`src/rtl/fp_mul_out_stage.sv`:
```
// Registered output stage behind the FP multiplier: 2-entry skid buffer with registered
// in_ready, plus sticky class flags and saturating NaN/infinity counters for polling.
module fp_mul_out_stage #(
  parameter  int NEXP      = 5,
  parameter  int NSIG      = 10,
  parameter  int CNTW      = 8,
  // class flag bit map shared with the multiplier (ZERO=3, SUBNORMAL=4, NORMAL=5)
  localparam int LAST_FLAG = 6,
  localparam int SNAN      = 0,
  localparam int QNAN      = 1,
  localparam int INFINITY  = 2,
  localparam int PW        = NEXP + NSIG + 1
) (
  input  logic                 clk,
  input  logic                 rst,
  input  logic                 in_valid,
  output logic                 in_ready,
  input  logic [PW-1:0]        in_p,
  input  logic [LAST_FLAG-1:0] in_flags,
  output logic                 out_valid,
  input  logic                 out_ready,
  output logic [PW-1:0]        out_p,
  output logic [LAST_FLAG-1:0] out_flags,
  input  logic                 clr,
  output logic [LAST_FLAG-1:0] sticky,
  output logic                 flag_err,
  output logic [CNTW-1:0]      nan_cnt,
  output logic [CNTW-1:0]      inf_cnt,
  output logic [1:0]           occupancy
);

  typedef struct packed {
    logic [PW-1:0]        p;
    logic [LAST_FLAG-1:0] flags;
  } entry_t;

  entry_t head, skid, inEnt;
  logic [1:0] occ, nextOcc;
  logic outValid, inReady, acc, pop;

  assign inEnt = '{p: in_p, flags: in_flags};
  assign acc   = in_valid & inReady;
  assign pop   = outValid & out_ready;

  always_comb begin
    nextOcc = occ;
    case (occ)
      2'd0:    if (acc) nextOcc = 2'd1;
      2'd1:    if (acc && !pop) nextOcc = 2'd2;
               else if (!acc && pop) nextOcc = 2'd0;
      default: if (pop) nextOcc = 2'd1;
    endcase
  end

  // in_ready is derived from the next occupancy so it is a flop, not a comb path
  always_ff @(posedge clk or posedge rst) begin
    if (rst) begin
      head     <= '0;
      skid     <= '0;
      occ      <= 2'd0;
      outValid <= 1'b0;
      inReady  <= 1'b1;
    end else begin
      occ      <= nextOcc;
      outValid <= (nextOcc != 2'd0);
      inReady  <= (nextOcc != 2'd2);
      case (occ)
        2'd0:    if (acc) head <= inEnt;
        2'd1:    if (acc && pop) head <= inEnt;
                 else if (acc) skid <= inEnt;
        default: if (pop) head <= skid;
      endcase
    end
  end

  logic [LAST_FLAG-1:0] stickyBase, stickyNext;
  logic [CNTW-1:0]      nanBase, infBase, nanNext, infNext;
  logic                 errBase, errNext, notOneHot, isNan, isInf;

  assign notOneHot = (in_flags == '0) || ((in_flags & (in_flags - LAST_FLAG'(1))) != '0);
  assign isNan     = in_flags[SNAN] | in_flags[QNAN];
  assign isInf     = in_flags[INFINITY];

  // clear takes effect first so a same-cycle accepted result is still recorded
  always_comb begin
    stickyBase = clr ? '0 : sticky;
    errBase    = clr ? 1'b0 : flag_err;
    nanBase    = clr ? '0 : nan_cnt;
    infBase    = clr ? '0 : inf_cnt;
    stickyNext = stickyBase;
    errNext    = errBase;
    nanNext    = nanBase;
    infNext    = infBase;
    if (acc) begin
      stickyNext = stickyBase | in_flags;
      errNext    = errBase | notOneHot;
      if (isNan && nanBase != '1) nanNext = nanBase + CNTW'(1);
      if (isInf && infBase != '1) infNext = infBase + CNTW'(1);
    end
  end

  always_ff @(posedge clk or posedge rst) begin
    if (rst) begin
      sticky   <= '0;
      flag_err <= 1'b0;
      nan_cnt  <= '0;
      inf_cnt  <= '0;
    end else begin
      sticky   <= stickyNext;
      flag_err <= errNext;
      nan_cnt  <= nanNext;
      inf_cnt  <= infNext;
    end
  end

  assign in_ready  = inReady;
  assign out_valid = outValid;
  assign out_p     = head.p;
  assign out_flags = head.flags;
  assign occupancy = occ;

endmodule

```
`config.mk`:
```
export PLATFORM = ihp-sg13g2
export DESIGN_NAME = fp_mul_out_stage
export DESIGN_NICKNAME = d
export VERILOG_FILES = /design/src/rtl/fp_mul_out_stage.sv
export SDC_FILE = /design/constraint.sdc
export NUM_CORES = 1
export LEC_CHECK = 0
export ABC_AREA = 1
export BUFFER_PORTS_ARGS = -buffer_cell sg13g2_buf_1
export CORE_ASPECT_RATIO = 0.8
export CORE_UTILIZATION = 54
export DETAILED_ROUTE_END_ITERATION = 7
export GPL_TIMING_DRIVEN = 0
export PLACE_DENSITY = 0.81
export SETUP_SLACK_MARGIN = 0.4
export SYNTH_ARGS = -nofsm -noshare
export SYNTH_HDL_FRONTEND = slang
export SYNTH_SLANG_ARGS = --single-unit
export TNS_END_PERCENT = 30
```
`constraint.sdc`:
```
create_clock -name clk -period 2 [get_ports clk]
set_input_delay 0.4 -clock clk [delete_from_list [all_inputs] [get_ports clk]]
set_output_delay 0.4 -clock clk [all_outputs]
set_load 0.02 [all_outputs]
```
==> results of run 1 <==
worst reg2reg max path, stage by stage, from the launching register on:
cell and delay (ns):
dfrbpq_1 0.18, buf_2 0.09, buf_1 0.13, inv_1 0.09, a21oi_1 0.06, a21oi_1 0.08, inv_1 0.06, nor2_2 0.11
buf_2 0.13, buf_1 0.23, mux2_1 0.22
cell families after synthesis:
group                  Yosys count
XOR/XNOR                         6
flip-flops                      71
multiplexers                    22
buffers and inverters           59
AO/OA/AOI/OAI                   66
AND/OR/NAND/NOR                114
per-stage QoR:
step                cell area, um2  setup slack, ns  power (mW)
floorplan                     5850           0.7662       3.640
global placement              6387           0.4681       3.980
detailed placement            6583           0.3218       4.083
CTS                           7024           0.4882       5.095
global route                  7025           0.3580       5.306
finish                        7025           0.4997       5.063
sequential cells by signal (all words and copies together), names as in the netlist:
| name | flops |
|---|---|
| skid | 22 |
| out_p | 16 |
| inf_cnt | 8 |
| nan_cnt | 8 |
| out_flags | 6 |
| sticky | 6 |
| occupancy | 2 |
| flag_err | 1 |
| in_ready | 1 |
| out_valid | 1 |
report_power, final:
group | switching (mW) | total [mW] | internal [mW]
clock | 0.387 | 1.00 | 0.616
sequential | 0.159 | 2.79 | 2.63
combinational | 0.739 | 1.27 | 0.535
synth_stat cells:
cell / instances
nor3_1: 2
a21oi_1: 9
xor2_1: 3
nand3_1: 12
inv_4: 2
a22oi_1: 1
mux2_1: 22
dfrbpq_1: 71
nand2_1: 68
xnor2_1: 3
nor2_1: 19
nand2_2: 2
o21ai_1: 55
nor3_2: 2
a21o_1: 1
buf_8: 1
inv_1: 44
buf_2: 4
nand2b_1: 2
nor2b_1: 4
buf_1: 8
nor2_2: 2
nand4_1: 1
how the worst min path moves through the flow:
| stage | startpoint | end | cells after the start |
|---|---|---|---|
| after floorplan | skid[20]$_DFFE_PP0P_ | skid[20]$_DFFE_PP0P_ | 2 |
| after global placement | skid[0]$_DFFE_PP0P_ | skid[0]$_DFFE_PP0P_ | 2 |
| after detailed placement | skid[15]$_DFFE_PP0P_ | skid[15]$_DFFE_PP0P_ | 2 |
| after CTS | clr | flag_err$_DFF_PP0_ | 2 |
| after global routing | clr | flag_err$_DFF_PP0_ | 2 |
| final | clr | flag_err$_DFF_PP0_ | 2 |
cells in the final DEF (no fill, tap or decap):
| cell type | Yosys | layout |
|---|---|---|
| mux2_1 | 22 | 22 |
| nor2_2 | 2 | 2 |
| inv_1 | 44 | 52 |
| inv_2 | 0 | 1 |
| a21oi_1 | 9 | 9 |
| dfrbpq_1 | 71 | 71 |
| nor2_1 | 19 | 19 |
| nand4_1 | 1 | 1 |
| nor3_2 | 2 | 2 |
| a21o_1 | 1 | 1 |
| nand3_1 | 12 | 12 |
| xor2_1 | 3 | 3 |
| o21ai_1 | 55 | 55 |
| xnor2_1 | 3 | 3 |
| nand2_1 | 68 | 68 |
| buf_4 | 0 | 1 |
| nor2b_1 | 4 | 4 |
| buf_2 | 4 | 5 |
| inv_4 | 2 | 2 |
| nor3_1 | 2 | 2 |
| a22oi_1 | 1 | 1 |
| buf_1 | 8 | 108 |
| nand2_2 | 2 | 2 |
| buf_8 | 1 | 17 |
| nand2b_1 | 2 | 2 |
cell type report:
| class | count | area, um2 |
|---|---|---|
| inverter | 46 | 263.1 |
| buffer | 13 | 117.9 |
| timing repair buffer | 101 | 734.8 |
| multi-input combinational | 208 | 1990 |
| clock buffer | 17 | 391.9 |
| clock inverter | 9 | 48.99 |
| sequential | 71 | 3478 |
| fill | 503 | 3469 |
metal layers:
| metal | up-vias | wire [um] | GRT usage, % |
|---|---|---|---|
| Metal5 | - | 25 | 0 |
| Metal4 | 4 | 365 | 0.2221 |
| Metal3 | 68 | 4909 | 12.49 |
| Metal1 | 1393 | - | - |
| Metal2 | 1190 | 5876 | 20.34 |
==> results_dict.tcl, run 1 <==
set metrics [dict create \
    status "complete, but fails checks" \
    violations "fanout limit" \
    synthMuxAreaShare_pct 6.826 \
    synth_nets 365 \
    yosys.area_share.xor_xnor_pct 1.489 \
    htree_num_levels 4 \
    fin_crit_sh_pct 75.01 \
    grt_pass1_wl_um 17330 \
    vdd_drop_max_v 0.008085 \
    relSlewSlack_pct 88.67 \
    synth_comb_area_leader "simple AND/OR/NAND/NOR gates" \
    path_buf_inv 6 \
    dieArea_um2 19380 \
    cts_resized 0 \
    yosys.area_share.simple_pct 15.39 \
    hold_path_class "input pin to flip-flop" \
    crit_path_cell_trace "buf_2, buf_1, inv_1, a21oi_1, a21oi_1, inv_1, nor2_2, buf_2, buf_1, mux2_1" \
    root_buffer "buf_4" \
    antenna_left 0 \
    vias 2655 \
    die_y_um 128.1 \
    clk_path_buf_depth 2 \
    ys_seq_area_share_pct 59.48 \
    area_delta_synth_final_pct 20.14 \
    reg2reg_depth 10 \
    required_ns 2.21 \
    final_max_slew_viol_count 0 \
    synthTopCellsByArea "dfrbpq_1, o21ai_1, nand2_1" \
    hold_violations 0 \
    cp_slowest_cell "buf_1" \
    cp.arrival_ns 1.71 \
    r2r-end "out_p[3]$_DFFE_PP0P_" \
    post-dp-hpwl_um 8739 \
    cts_tree "done" \
    cts_made_buffers 17 \
    crit_start "occupancy[1]$_DFF_PP0_" \
    placedCellCount 439 \
    worstSetupPathType "flip-flop to flip-flop" \
    core_area_um2 10490 \
    floorplan.initialDensity_pct 55.72 \
    endpoint_kind "flip-flop" \
    post-cts-setup-buffer-count 0 \
    first_pass_iters 4 \
    grt_max_degree 17 \
    antenna_found_initial 0 \
    post_drt_wl_per_cell_um 24.04 \
    postCtsHoldBufs 0 \
    io_pins 76 \
    nNetsFinal 485 \
    cp-endpoint "out_p[3]$_DFFE_PP0P_" \
    max-cap-violations 0 \
    path_clk_slew_ns 0.03 \
    cp.depth 10 \
    io_buffers 74 \
    netlist_area_um2 5848 \
    clock_sinks 71 \
    fin_tns_setup_ns 0 \
    synth_compound_area_share_pct 10.33 \
    startpoint_type "flip-flop" \
    grt_pass1_vias 2792 \
    leakagePower_nw 258.9 \
    synth_area_per_cell_um2 17.30 \
    wirelength_um 11180 \
    yosys.area.top_type "dfrbpq_1" \
    postSynthRegisterBits 71 \
    grt_usage_pct 7.964 \
    r2r_slack_ns 0.50 \
    worst_pin_slew_ns 0.2842 \
    r2r-start "occupancy[1]$_DFF_PP0_" \
    clkLatencyLatePin_ns 0.33 \
    overflow 0 \
    die_x_um 151.3 \
    routed_via_density 5.710 \
    fin_util_pct 66.94 \
    yosysWarnings 1 \
    layout-drive-gt1-share_pct 6.882 \
    rsz0062_at_grt "yes" \
    drc 0 \
    instances_no_fill 465 \
    powerDensity_nw_per_um2 720.7 \
    synthDominantCellAreaShare_pct 59.48 \
    slowest_delay_ns 0.23 \
    rows 24 \
    path_delay_family "buffers and inverters" \
    cp_max_fo 8 \
    period_minus_slack_ns 1.500 \
    drv_fanout 1 \
    synth.distinct_cells 23 \
    tapCellCount 0 \
    clock.fmax_mhz 666.5 \
    whs_ns 0.2082 \
    setup_viol 0 \
    n_antenna_cell 0 \
    skew_ns 0.003424 \
    gp_routability_congestion 0.4942 \
    drt_first_iter_violations 170 \
    syn_inst 338 \
]
Power figures use the tool's default switching activity.
==> run 2: changes to the inputs <==
- CORE_UTILIZATION: 54 -> 49
- PLACE_DENSITY: 0.81 -> 0.78
- clock period: 2 -> 1.31 ns (I/O delays scaled with it)
==> run 2 against run 1 <==
Compared with the run above: the flow still finishes with violations (fanout limit); clock-buffer cell count is the same; cell area grew 12%; critical path depth is the same; first-iteration DRC count grew 46%; global-route usage grew 0.55 points; routed wire length grew 17%; sequential share of layout area shrank 5.3 points; die area grew 7.6%; final cell count grew 11%; setup slack lost 0.32 ns; largest cell class unchanged.
==> results_dict.tcl, run 2 (synthesis results as in run 1) <==
set metrics [dict create \
    violations "fanout limit" \
    worst_pin_slew_ns 0.2493 \
    root_buffer "buf_4" \
    p_seq_share_pct 49.7 \
    fin_crit_sh_pct 86.27 \
    vias 2931 \
    hold_path_class "input pin to flip-flop" \
    final_common_cell "buf_1" \
    grt_max_degree 17 \
    cp_slowest_cell "dfrbpq_2" \
    post_drt_wl_per_cell_um 25.31 \
    power.switching_mw 2.234 \
    drv_fanout 1 \
    dieArea_um2 20850 \
    instances_no_fill 516 \
    path_clk_slew_ns 0.03 \
    nNetsFinal 536 \
    slowest_delay_ns 0.19 \
    first_pass_iters 4 \
    rows 25 \
    io_pins 76 \
    die_x_um 157.1 \
    fin_util_pct 68.77 \
    overflow 0 \
    placedCellCount 438 \
    drt_first_iter_violations 248 \
    clockPowerShare_pct 18.0 \
    routed_via_density 5.680 \
    largest_reg_flops 22 \
    vdd_drop_max_v 0.02858 \
    startpoint_type "flip-flop" \
    post-dp-hpwl_um 8911 \
    clkLatencyLatePin_ns 0.34 \
    gp_routability_congestion 0.5141 \
    worstSetupPathType "flip-flop to flip-flop" \
    hold_violations 0 \
    io_buffers 74 \
    crit_path_cell_trace "buf_8, buf_16, inv_8, a21oi_2, a21oi_2, inv_2, nor2_2, buf_2, buf_8, mux2_1" \
    post_dp_cell_area_um2 6579 \
    fin_tns_setup_ns 0 \
    htree_num_levels 4 \
    leakagePower_nw 282.2 \
    sw_frac_of_total_pct 25.98 \
    core_area_um2 11480 \
    layout-drive-gt1-share_pct 14.92 \
    multi_input_area_um2 2039 \
    grt_pass1_vias 3024 \
    wirelength_um 13060 \
    fin_total_pwr_mw 8.599 \
    max-cap-violations 0 \
    final_max_slew_viol_count 0 \
    fillers 531 \
    cts_tree "done" \
    floorplan.initialDensity_pct 50.96 \
    cts_made_buffers 17 \
    postLayoutSetupSlackWorst_ns 0.1799 \
    antenna_found_initial 0 \
    finalInstanceArea_um2 7893 \
    drc 0 \
    seq_area_um2 3485 \
    setup_viol 0 \
    clock.fmax_mhz 884.9 \
    tapCellCount 0 \
    area_delta_synth_final_pct 34.97 \
    skew_ns 0.006531 \
    cp.arrival_ns 1.34 \
    status "complete, but fails checks" \
    antenna_left 0 \
    powerDensity_nw_per_um2 1090 \
    whs_ns 0.07063 \
    die_y_um 132.7 \
    n_antenna_cell 0 \
    final_cell_mix "buf_1, dfrbpq_1, nand2_1" \
    clock_sinks 71 \
    postCtsHoldBufs 0 \
    pwr-share-comb_pct 32.3 \
    rsz0062_at_grt "yes" \
    power.internal_mw 6.365 \
    cp_max_fo 8 \
    grt_usage_pct 8.516 \
    period_minus_slack_ns 1.130 \
    relSlewSlack_pct 90.06 \
    endpoint_kind "flip-flop" \
    clk_path_buf_depth 2 \
    required_ns 1.52 \
    largest-register "skid" \
    place_ws_ns -0.2562 \
    grt_pass1_wl_um 19930 \
]
-- run 2: cell count changes in the layout (fill, tap and decap cells not counted), sizes merged --
cell | before | now
buf | 131 | 182
-- run 2: final timing paths --
| kind | from | to | slack [ns] | cells past startpoint |
|---|---|---|---|---|
| worst min-delay path | clr | flag_err$_DFF_PP0_ | 0.07 | 2 |
| min in group asynchronous | rst | sticky[0]$_DFF_PP0_ | 0.30 | 3 |
| worst min register to register | skid[4]$_DFFE_PP0P_ | skid[4]$_DFFE_PP0P_ | 0.29 | 2 |
| max in group asynchronous | rst | inf_cnt[3]$_DFF_PP0_ | 0.45 | 5 |
| worst max-delay path | occupancy[1]$_DFF_PP0_ | out_flags[0]$_DFFE_PP0P_ | 0.18 | 10 |
| worst max register to register | occupancy[1]$_DFF_PP0_ | out_flags[0]$_DFFE_PP0P_ | 0.18 | 10 |
-- run 2: layer usage --
layer / global-route usage, % / vias up / routed length [um]
Metal5: 0 / - / 0
Metal4: 0.1729 / 0 / 348
Metal3: 12.75 / 64 / 5425
Metal2: 22.11 / 1362 / 7286
Metal1: - / 1505 / -
-- run 2: power groups by stage --
stage | sequential (mW) | combinational, mW | clock (mW)
6_report | 4.28 | 2.78 | 1.55
5_1_grt | 4.34 | 2.98 | 1.66
2_1_floorplan | 4.49 | 1.07 | 0
3_5_place_dp | 4.29 | 1.95 | 0
3_3_place_gp | 4.25 | 1.83 | 0
4_1_cts | 4.27 | 2.55 | 1.56
-- run 2: worst max-delay path, delay by kind of cell, from the launching register on --
family	cells	cell delay, ns
compound gates	2	0.11
buf+inv	6	0.44
flops	1	0.19
mux	1	0.16
simple gates	1	0.10
-- run 2: area by class of cell --
| type | instances | area share (%) |
|---|---|---|
| flip-flops and latches | 71 | 44.16 |
| multi-input cells | 208 | 25.84 |
| repair buffers | 152 | 17.93 |
| clock buffers | 17 | 4.966 |
| inverters | 46 | 3.816 |
| plain buffers | 13 | 2.667 |
| clock inverters | 9 | 0.6207 |
-- run 2: repair_timing --
| action | in CTS | in global routing |
|---|---|---|
| setup buffers | 45 | 7 |
| pin swaps | 10 | 7 |
| resized for setup | 55 | 21 |
| setup endpoints to repair | 110 | 114 |
==> run 3: changes to the inputs <==
- PLACE_DENSITY: 0.78 -> 0.81
==> run 3 against run 2 <==
Compared with the run above: the run still ends with fanout limit unresolved; routed wire length rose by 4.9%; via count rose by 5.0%; cell area rose by 0.64%; register-to-register slack got worse by 0.07 ns; core utilization rose by 0.44 points; setup slack got worse by 0.070 ns; first-iteration DRC count rose by 27%; total power rose by 1.7%; clock-buffer cell count did not move; maximum frequency fell by 5.9%; non-clock buffer count did not move; critical path type unchanged.
==> results_dict.tcl, run 3 (synthesis results as in run 1) <==
set metrics [dict create \
    drc 0 \
    sw_frac_of_total_pct 26.46 \
    setup_viol 0 \
    power.internal_mw 6.429 \
    core_area_um2 11480 \
    placedCellCount 438 \
    die_x_um 157.1 \
    tapCellCount 0 \
    rows 25 \
    largest_reg_flops 22 \
    max-cap-violations 0 \
    nNetsFinal 536 \
    area_delta_synth_final_pct 35.84 \
    rsz0062_at_grt "yes" \
    use_metal4_pct 0.6053 \
    post_drt_wl_per_cell_um 26.54 \
    startpoint_type "flip-flop" \
    dieArea_um2 20850 \
    r2r_slack_ns 0.11 \
    leakagePower_nw 284.6 \
    fin_tns_setup_ns 0 \
    status "complete, but fails checks" \
    hold_path_class "input pin to flip-flop" \
    clock_sinks 71 \
    clock.fmax_mhz 833.1 \
    n_antenna_cell 0 \
    grt_pass1_wl_um 20960 \
    grt_usage_pct 9.068 \
    clkLatencyLatePin_ns 0.34 \
    clk_path_buf_depth 2 \
    postLayoutSetupSlackWorst_ns 0.1097 \
    crit_start "out_valid$_DFF_PP0_" \
    r2r-start "out_valid$_DFF_PP0_" \
    wirelength_um 13700 \
    vdd_drop_max_v 0.02013 \
    power.switching_mw 2.313 \
    htree_num_levels 4 \
    grt_pass1_vias 3062 \
    final_cell_mix "buf_1, dfrbpq_1, o21ai_1" \
    io_pins 76 \
    use_metal3_pct 12.79 \
    endpoint_kind "flip-flop" \
    cp-endpoint "skid[16]$_DFFE_PP0P_" \
    antenna_left 0 \
    drt_first_iter_violations 315 \
    cp_max_fo 6 \
    fin_total_pwr_mw 8.742 \
    vias 3077 \
    first_pass_iters 4 \
    period_minus_slack_ns 1.200 \
    cts_made_buffers 17 \
    layout-drive-gt1-share_pct 17.25 \
    reg2reg_depth 11 \
    final_max_slew_viol_count 0 \
    instances_no_fill 516 \
    drv_fanout 1 \
    skew_ns 0.003483 \
    busiest_layer "Metal2" \
    overflow 0 \
    root_buffer "buf_4" \
    path_clk_slew_ns 0.03 \
    required_ns 1.50 \
    worstSetupPathType "flip-flop to flip-flop" \
    powerDensity_nw_per_um2 1101 \
    final_common_cell "buf_1" \
    floorplan.initialDensity_pct 50.96 \
    r2r-end "skid[16]$_DFFE_PP0P_" \
    pwr-share-comb_pct 32.9 \
    gp_routability_congestion 0.5155 \
    cts_tree "done" \
    clockPowerShare_pct 17.8 \
    io_buffers 74 \
    largest-register "skid" \
    hold_violations 0 \
    grt_max_degree 17 \
    relSlewSlack_pct 89.69 \
    grtUsagemetal2_pct 24.12 \
    routed_via_density 5.963 \
    die_y_um 132.7 \
    cp.arrival_ns 1.39 \
    fin_crit_sh_pct 91.63 \
    postCtsHoldBufs 0 \
    place_ws_ns -0.2761 \
    violations "fanout limit" \
    post-dp-hpwl_um 9159 \
    antenna_found_initial 0 \
    p_seq_share_pct 49.3 \
    worst_pin_slew_ns 0.2585 \
]
## run 3: worst min-delay path by stage
| stage | start | to | cells after the start |
|---|---|---|---|
| 2_1_floorplan | skid[20]$_DFFE_PP0P_ | skid[20]$_DFFE_PP0P_ | 2 |
| 3_5_place_dp | sticky[4]$_DFF_PP0_ | sticky[4]$_DFF_PP0_ | 2 |
| 4_1_cts | clr | flag_err$_DFF_PP0_ | 2 |
| 3_3_place_gp | skid[13]$_DFFE_PP0P_ | skid[13]$_DFFE_PP0P_ | 2 |
| 5_1_grt | clr | flag_err$_DFF_PP0_ | 2 |
| 6_report | clr | flag_err$_DFF_PP0_ | 2 |
## run 3: worst max-delay path, stage by stage (launching register included)
cell,delay [ns]
dfrbpq_2,0.20
inv_2,0.03
o21ai_1,0.18
inv_1,0.10
buf_1,0.09
nand2_2,0.04
nor2_2,0.06
inv_4,0.07
buf_8,0.09
buf_1,0.08
nand2_1,0.06
o21ai_1,0.06
## run 3: area by class of cell
cell class / instances / area (um2)
timing repair buffer: 152 / 1433
clock buffer: 17 / 391.9
clock inverter: 9 / 48.99
sequential: 71 / 3487
buffer: 13 / 225.0
inverter: 46 / 279.4
multi-input combinational: 208 / 2077
fill: 510 / 3533
## run 3: stage by stage
stage	hold WS (ns)	utilization (%)	area (um2)
5_1_grt	0.05442	69.22	7943
6_report	0.07395	69.22	7943
2_1_floorplan	0.2680	-	5853
4_1_cts	0.06779	67.45	7740
3_3_place_gp	0.2772	55.68	6390
3_5_place_dp	0.2818	57.33	6579
## run 3: repair_timing
action,CTS,global route
resized for setup,67,21
hold endpoints to repair,0,0
setup buffers,42,10
pin swaps,8,9
endpoints found under the setup margin,110,122
## run 3: power groups by stage
| stage | clock network, mW | registers, mW | logic (mW) |
|---|---|---|---|
| after global routing | 1.68 | 4.37 | 3.08 |
| after global placement | 0 | 4.26 | 1.83 |
| after detailed placement | 0 | 4.29 | 1.96 |
| after floorplan | 0 | 4.49 | 1.07 |
| after CTS | 1.57 | 4.29 | 2.59 |
| final | 1.55 | 4.31 | 2.88 |
## run 3: routing by layer
metal	wire, um	vias up
Metal1	-	1501
Metal2	7537	1469
Metal3	5448	107
Metal4	710	0
Metal5	0	-
